$ cat config.mk
export PLATFORM = asap7
export DESIGN_NAME = fetch_sequencer
export DESIGN_NICKNAME = d
export VERILOG_FILES = /design/src/rtl/fetch_sequencer.sv
export SDC_FILE = /design/constraint.sdc
export NUM_CORES = 1
export LEC_CHECK = 0
export BUFFER_PORTS_ARGS = -buffer_cell BUFx2_ASAP7_75t_R
export CORE_MARGIN = 3
export CORE_UTILIZATION = 44
export CORNER = TC
export CTS_CLUSTER_DIAMETER = 20
export DETAILED_ROUTE_END_ITERATION = 7
export PLACE_DENSITY = 0.73
export SYNTH_ARGS = -nofsm -noshare
export SYNTH_HDL_FRONTEND = slang
export SYNTH_SLANG_ARGS = --single-unit
$ cat constraint.sdc
# times in ps, capacitances in fF
create_clock -name clk -period 350 [get_ports clk]
set_input_delay 52.5 -clock clk [delete_from_list [all_inputs] [get_ports clk]]
set_output_delay 52.5 -clock clk [all_outputs]
set_load 5 [all_outputs]
$ cat src/rtl/fetch_sequencer.sv
// PC sequencing and instruction fetch controller: boots to RESET_VECTOR,
// fetches over a req/ack handshake, waits for execute to retire, then advances.
module fetch_sequencer #(
  parameter logic [31:0] RESET_VECTOR = 32'h0000_0000,
  parameter int unsigned MAX_WAIT     = 16
) (
  input  logic        clk,
  input  logic        rst,
  input  logic [31:0] PC,
  output logic [31:0] PC_NEXT,
  output logic        imem_req,
  output logic [31:0] imem_addr,
  input  logic        imem_ack,
  input  logic [31:0] imem_rdata,
  output logic [31:0] instr,
  output logic        instr_valid,
  input  logic        exec_done,
  input  logic        branch_taken,
  input  logic [31:0] branch_target,
  output logic        fault
);

  typedef enum logic [1:0] {BOOT, FETCH, EXEC, FAULT} state_t;

  localparam logic [7:0] WAIT_LAST = 8'(MAX_WAIT - 1);

  state_t     state, state_next;
  logic [7:0] wait_cnt;

  always_ff @(posedge clk or posedge rst) begin
    if (rst) begin
      state       <= BOOT;
      wait_cnt    <= '0;
      instr       <= '0;
      instr_valid <= 1'b0;
    end else begin
      state       <= state_next;
      // Flag marks only the first EXEC cycle after a completed fetch.
      instr_valid <= (state == FETCH) && imem_ack;
      if (state == FETCH) begin
        if (imem_ack) begin
          instr    <= imem_rdata;
          wait_cnt <= '0;
        end else if (wait_cnt != WAIT_LAST) begin
          wait_cnt <= wait_cnt + 8'd1;
        end
      end
    end
  end

  always_comb begin
    state_next = state;
    PC_NEXT    = PC;
    case (state)
      BOOT: begin
        PC_NEXT    = RESET_VECTOR;
        state_next = FETCH;
      end
      FETCH: begin
        if (imem_ack)                   state_next = EXEC;
        else if (wait_cnt == WAIT_LAST) state_next = FAULT;
      end
      EXEC: begin
        if (exec_done) begin
          if (!branch_taken) begin
            PC_NEXT    = PC + 32'd4;
            state_next = FETCH;
          end else if (branch_target[1:0] == 2'b00) begin
            PC_NEXT    = branch_target;
            state_next = FETCH;
          end else begin
            state_next = FAULT;
          end
        end
      end
      FAULT: state_next = FAULT;
      default: state_next = BOOT;
    endcase
  end

  assign imem_req  = (state == FETCH);
  assign imem_addr = PC;
  assign fault     = (state == FAULT);

endmodule

### After elaboration in Yosys (flattened, before gate mapping)

Index checks and enable logic that the tools add are counted.
W data, S select, Z words.

* bits of input ports: 101
* register bits: 43
* logic and storage cells: 32
* output and inout port bits: 99

* equal/unequal tests: 7
* $add $sub $neg: 2
* muxes and demuxes: 12
* reduce and logical (&&, ||, !) cells: 7

Operators with widths (count)
* $mux W32: 3
* $pmux W32 S2: 1
* $add A32 B3 Y32 const B: 1
* $mux W8: 2
* $mux W2: 5
* $add A8 B1 Y8 const B: 1
* $eq A8 B4 Y1 const B: 1
* $ne A8 B4 Y1 const B: 1
* $pmux W2 S4: 1
* $reduce_and A2 Y1: 3
* $eq A2 B2 Y1 const B: 2
* $logic_not A2 Y1: 2
* $ne A3 B1 Y1 const B: 1
* $eq A2 B1 Y1 const B: 1
* $ne A2 B2 Y1 const B: 1
* $reduce_bool A2 Y1: 1
* $logic_and A1 B1 Y1: 1

### Depth between registers and ports, before layout

Gate-level depths: netlist of the first run.

* depth in word-level cells: 5
* gate-level depth with buffers: 8
* gate-level depth less buffers: 6

### Least setup slack after synthesis of the first run

No wires, ideal clock.

* kind: input to output
* start: input port PC[8]
* end: output port PC_NEXT[20]
* arrival time: 273.0 ps
* path buffers: 1
* setup slack: 24.5 ps
* stages: 6
* data required time: 297.5 ps
* cells stage by stage: BUFx2 -> AND3x1 -> AND5x2 -> AND4x1 -> AO21x1 -> AO32x2

* longest elaborated chain between the ends: 4

RTL lines
* start, declared: RTL line 9 `input logic [31:0] PC,`
* $add A32 B3 Y32: RTL line 66 `PC_NEXT = PC + 32'd4;`
* $mux W32: RTL line 65 `if (!branch_taken) begin`
* $mux W32: RTL line 64 `if (exec_done) begin`
* $pmux W32 S2: RTL line 54 `case (state)`
* end, declared: RTL line 10 `output logic [31:0] PC_NEXT,`

Every way passes these cells.

### Worst setup path after layout of the first run

* start: input port PC[2]
* end: output port PC_NEXT[12]

Same word-level chain as after synthesis.

==> results of run 1 <==
## through the flow
step           power (mW)  setup slack, ps  TNS [ps]  std cells
2_1_floorplan       0.586             24.5         0        566
3_3_place_gp        0.718            -4.68     -6.63        827
3_5_place_dp        0.724            -8.85     -14.3        827
4_1_cts             0.814            0.819         0        839
5_1_grt             0.839           -0.155    -0.155        839
6_report            0.810             2.15         0        839
## sequential cells by signal, indices dropped and copies added, names as in the netlist
register	count
wait_cnt	8
state	2
instr	32
instr_valid	1
## per-layer routing
metal	track usage, %	share of wire (%)	wire length, um
M6	0	0.045	1
M4	6.11	19	419
M2	15.6	31	690
M5	3.73	8.0	179
M3	15.0	42	949
M7	0	0	0
## layout by cell type, fill, tap and decap left out, drive strengths merged, types with 14 or more instances in the layout
cell,instances
TIEHI,43
OA21,77
BUF,261
NOR2,16
AND4,22
AND2,16
INV,61
OAI21,14
DFFASRHQN,43
AO21,81
AND3,22
## timing repair
action	4_1_cts	5_1_grt
hold buffers	0	0
cloned	0	0
pin swaps	1	1
resized for setup	6	13
setup buffers	4	0
endpoints found under the setup margin	27	14
## critical path, stage by stage
cell and delay (ps):
BUFx2 17, AND5x2 50, BUFx3 26, AND4x2 48, NAND3x1 13, OA211x2 35
OA21x2 24, BUFx2 27
## cells by family (layout without fill, tap and decap cells)
logic type             count (synthesis)  count (layout)  share of synthesized area [%]
AO/OA/AOI/OAI                        217             217                           37.3
XOR/XNOR                               4               4                           1.05
buffers and inverters                133             322                           13.2
flip-flops                            43              43                           26.7
other                                  1              43                         0.0716
AND/OR/NAND/NOR                      126             126                           21.7
## power by group through the flow
stage | Combinational (mW) | Sequential (mW) | Clock, mW
global route | 0.503 | 0.240 | 0.0957
finish | 0.483 | 0.236 | 0.0904
detailed placement | 0.483 | 0.241 | 0
floorplan | 0.349 | 0.237 | 0
CTS | 0.486 | 0.237 | 0.0911
global placement | 0.478 | 0.240 | 0
## final timing paths
check | slack [ps] | endpoint | cells past startpoint
max | 2 | PC_NEXT[12] | 8
min | 14 | instr[26]$_DFFE_PP0P_ | 2
max reg2reg | 56 | wait_cnt[6]$_DFFE_PP0P_ | 5
min reg2reg | 63 | wait_cnt[4]$_DFFE_PP0P_ | 1
max in group asynchronous | 283 | wait_cnt[1]$_DFFE_PP0P_ | 3
min in group asynchronous | 33 | instr[19]$_DFFE_PP0P_ | 3
## area by class of cell
type,count,share of cell area (%)
Timing Repair Buffer,254,24.5
Inverter,60,3.26
Sequential cell,43,20.1
Tie cell,43,2.32
Clock buffer,7,0.972
Multi-Input combinational cell,347,45.7
Tap cell,84,3.02
Clock inverter,1,0.108
==> results.json, run 1 <==
{
  "max_cap_violations": 0,
  "overflow": 0,
  "antenna_cells": 0,
  "critPathCaptureType": "output port",
  "combPwrFrac_pct": 59.7,
  "p_seq_share_pct": 29.2,
  "synthTopCellsByArea": "DFFASRHQNx1, OA21x2, AO21x1",
  "final_cell_area_um2": 81.0,
  "cts_buffers": 5,
  "drtAntennaViolNets": 0,
  "crit_fanout": 6,
  "placement.io_buffers": 199,
  "synthArstFlopShare_pct": 100,
  "grt_pass1_wl_um": 3320,
  "regToRegStartpoint": "wait_cnt[0]$_DFFE_PP0P_",
  "ys_warn_count": 1,
  "rsz0062_at_grt": "yes",
  "routed-via-count": 6137,
  "worst_pin_slew_ps": 125,
  "intPower_uw": 467,
  "cts_buffer_depth": 2,
  "die_y_um": 17.8,
  "dpl_cell_area_um2": 79.2,
  "row_count": 42,
  "cts_max_level": 2,
  "finClkSkew_ps": 3.59,
  "cp.required_ps": 298,
  "synth-seq-cells": 43,
  "synth_top_area_share_pct": 26.7,
  "fin_crit_sh_pct": 99.4,
  "final_util_pct": 61.0,
  "n_fill_cell": 723,
  "wl_per_cell_um": 2.67,
  "start_util_pct": 46.0,
  "sw_frac_of_total_pct": 42.3,
  "area_growth_pct": 32.6,
  "grt_max_degree": 44,
  "crit_type": "in -> out",
  "crit_start": "PC[2]",
  "multi_input_area_um2": 37.0,
  "place.gp.congestion": 0.582,
  "p_per_area_mw_per_mm2": 10000,
  "yosys.cell_types.count": 36,
  "cts_sinks": 43,
  "finalSetupViolations": 0,
  "fmax_mhz": 2870,
  "clkTransAtPathRegs_ps": 26,
  "worstPathArrival_ps": 295,
  "status": "finished clean",
  "final_hold_viol_count": 0,
  "cts_tree": "built",
  "synth-seq-area-share_pct": 26.7,
  "viasPerCell": 7.31,
  "slew_viol_final": 0,
  "dpl.hpwl_um": 1860,
  "hp-start": "imem_rdata[26]",
  "synth_commonest_cells": "AO21x1, OA21x2, BUFx2, INVx1, DFFASRHQNx1",
  "core-area_um2": 133,
  "hold_path.class": "in -> reg",
  "grt_pass1_vias": 5620,
  "p_leak_nw": 65.1,
  "max_slew_margin_pct": 61.0,
  "nets": 855,
  "dr.pass1.iters": 4,
  "synthFlopType": "DFFASRHQNx1",
  "clkPwrFrac_pct": 11.2,
  "drt_wl_total_um": 2240,
  "peakVddDrop_mv": 5.18,
  "drive_gt1_share_pct": 51.9,
  "post-route-min-period_ps": 348,
  "num_io_pins": 200,
  "syn_inst": 524,
  "post-route-drc-count": 0,
  "seq_area_um2": 16.3,
  "synth.most_common_cell": "AO21x1",
  "syn_area_um2": 61.1,
  "drtIter0Drc": 147,
  "netlist.top_cell.by_area": "DFFASRHQNx1",
  "die_w_um": 17.8,
  "grt_usage_pct": 8.18,
  "cts-root-buf": "BUFx4",
  "die_area_um2": 316,
  "startpoint_type": "primary input",
  "clk_latency_ps": 57,
  "postSynthAreaPerCell_um2": 0.117,
  "timing.hold.ws_ps": 14.1,
  "p_switching_uw": 342
}
Note: power is estimated with default switching activity, not from simulation.
==> run 2: changes to the inputs <==
- PLACE_DENSITY: 0.73 -> 0.76
- clock period: 350 -> 290 ps (I/O delays scaled with it)
==> run 2 against run 1 <==
Compared with the run above:
- the run now ends with negative setup slack unresolved
- largest cell class unchanged
- clock power grew 24%
- design area grew 10%
- total power grew 25%
- routed wire length grew 2.8%
- critical path depth is 1 lower
- non-clock buffer count increased by 52
- hold slack worse by 10 ps
- largest power group unchanged
- worst setup slack worse by 44 ps
- register-to-register slack got worse by 43 ps
- global-route usage up 0.15 points
==> results.json, run 2 (same netlist as run 1, synthesis figures left out) <==
{
  "cp.required_ps": 247,
  "largest_register_ff_count": 32,
  "cts_max_level": 2,
  "min_to": "instr[22]$_DFFE_PP0P_",
  "slew_viol_final": 0,
  "grt_pass1_vias": 5952,
  "viasPerCell": 7.13,
  "final_cell_area_um2": 89.4,
  "overflow": 0,
  "worst_pin_slew_ps": 138,
  "cts_tree": "built",
  "post-route-drc-count": 0,
  "final_cell_mix": "BUFx2, BUFx3, AO21x1",
  "start_util_pct": 46.0,
  "fin_ws_ps": -41.8,
  "crit_type": "reg -> out",
  "rrSetupSlack_ps": 13,
  "die_area_um2": 316,
  "seq_area_um2": 16.3,
  "num_io_pins": 200,
  "timing.hold.ws_ps": 4.09,
  "dpl.hpwl_um": 1910,
  "wl_per_cell_um": 2.58,
  "dp.cells": 869,
  "cts_buffers": 5,
  "cts_buffer_depth": 2,
  "placement.io_buffers": 199,
  "peakVddDrop_mv": 6.13,
  "max_cap_violations": 0,
  "p_leak_nw": 82.4,
  "power_mw": 1.01,
  "die_y_um": 17.8,
  "startpoint_type": "flop",
  "max_slew_margin_pct": 57.0,
  "antenna_cells": 0,
  "drtIter0Drc": 207,
  "routed-via-count": 6351,
  "grt_usage_pct": 8.33,
  "drt_wl_total_um": 2300,
  "area_growth_pct": 46.4,
  "dpl_cell_area_um2": 83.5,
  "layoutNonFillerInstCount": 891,
  "dp_slack_ps": -49.2,
  "place.gp.congestion": 0.587,
  "final_common_cell": "BUFx2",
  "dr.pass1.iters": 4,
  "worstPathArrival_ps": 288,
  "cts-root-buf": "BUFx4",
  "grt_max_degree": 44,
  "fin_crit_sh_pct": 114,
  "nets": 907,
  "hold_buffers": 0,
  "multi_input_area_um2": 37.5,
  "critPathCaptureType": "output port",
  "cp_cell_sequence": "BUFx6f, BUFx6f, AND3x4, BUFx6f, AO221x2, OA21x2, BUFx6f",
  "largest_register": "instr",
  "cts_sinks": 43,
  "drive_gt1_share_pct": 55.5,
  "fmax_mhz": 3010,
  "holdPathStages": 2,
  "drtAntennaViolNets": 0,
  "top_regs": "instr (32), wait_cnt (8), state (2)",
  "critPathSlowestCell": "DFFASRHQNx1",
  "crit_fanout": 7,
  "clkTransAtPathRegs_ps": 28,
  "violations": "negative setup slack",
  "clk_latency_ps": 57,
  "finClkSkew_ps": 3.49,
  "max_stage_delay_ps": 63,
  "p_per_area_mw_per_mm2": 11300,
  "rr_worst_depth": 7,
  "cpMostUsedCell": "BUFx6f",
  "finalSetupViolations": 31,
  "row_count": 42,
  "status": "complete, but fails checks",
  "regToRegStartpoint": "state[0]$_DFFE_PP0P_",
  "hold_path.class": "in -> reg",
  "post-route-min-period_ps": 332,
  "die_w_um": 17.8,
  "core-area_um2": 133,
  "reg2reg_to": "wait_cnt[6]$_DFFE_PP0P_",
  "n_fill_cell": 667,
  "final_hold_viol_count": 0,
  "rsz0062_at_grt": "yes",
  "grt_pass1_wl_um": 3390,
  "hp-start": "imem_rdata[22]"
}
==> run 2: cell count changes in the layout (fill, tap and decap cells not counted), sizes merged <==
cell / previous run / this run
BUF: 261 / 312
INV: 61 / 62
==> run 2: routing by layer <==
metal	track usage, %	routed length [um]	vias to the layer above	share of wire (%)
M6	0	0	2	0
M3	15.7	1010	583	44
M5	4.23	202	2	8.8
M2	15.3	666	3277	29
M7	0	0	-	0
M1	-	-	2361	-
M4	5.89	423	126	18
==> run 2: stage by stage <==
step	TNS [ps]	util, %
finish	-913	67.3
global route	-1108	67.3
CTS	-877	66.9
detailed placement	-785	62.8
global placement	-741	62.8
floorplan	-21.0	-
==> run 2: worst max path at each step <==
stage / startpoint / endpoint / slack [ps] / cells after the start
after floorplan: PC[11] / PC_NEXT[20] / -9 / 6
after global placement: PC[5] / PC_NEXT[24] / -46 / 8
after detailed placement: PC[5] / PC_NEXT[24] / -49 / 8
after CTS: state[0]$_DFFE_PP0P_ / PC_NEXT[11] / -41 / 7
after global routing: state[0]$_DFFE_PP0P_ / PC_NEXT[28] / -47 / 8
final: state[0]$_DFFE_PP0P_ / PC_NEXT[11] / -42 / 7
==> run 2: what timing repair did <==
action | 4_1_cts | 5_1_grt
setup buffers | 10 | 3
pin swaps | 31 | 10
gates resized for setup | 119 | 6
cloned | 1 | 0
endpoints found under the setup margin | 31 | 33
==> run 2: area by class of cell <==
type / count / share of cell area (%)
clock buffers: 6 / 0.799
tie cells: 43 / 2.10
flip-flops and latches: 43 / 18.2
inverters: 60 / 2.95
well taps: 84 / 2.74
clock inverters: 2 / 0.196
repair buffers: 306 / 31.0
multi-input cells: 347 / 41.9
==> run 2: power by group <==
group / switching, mW / internal (mW)
registers: 0.0241 / 0.258
clock network: 0.0626 / 0.0494
logic: 0.337 / 0.284
==> run 2: worst max-delay path, delay by kind of cell (launching register included) <==
| family | cells | cell delay, ps |
|---|---|---|
| compound gates | 2 | 55 |
| buf+inv | 4 | 86 |
| simple gates | 1 | 24 |
| flops | 1 | 63 |
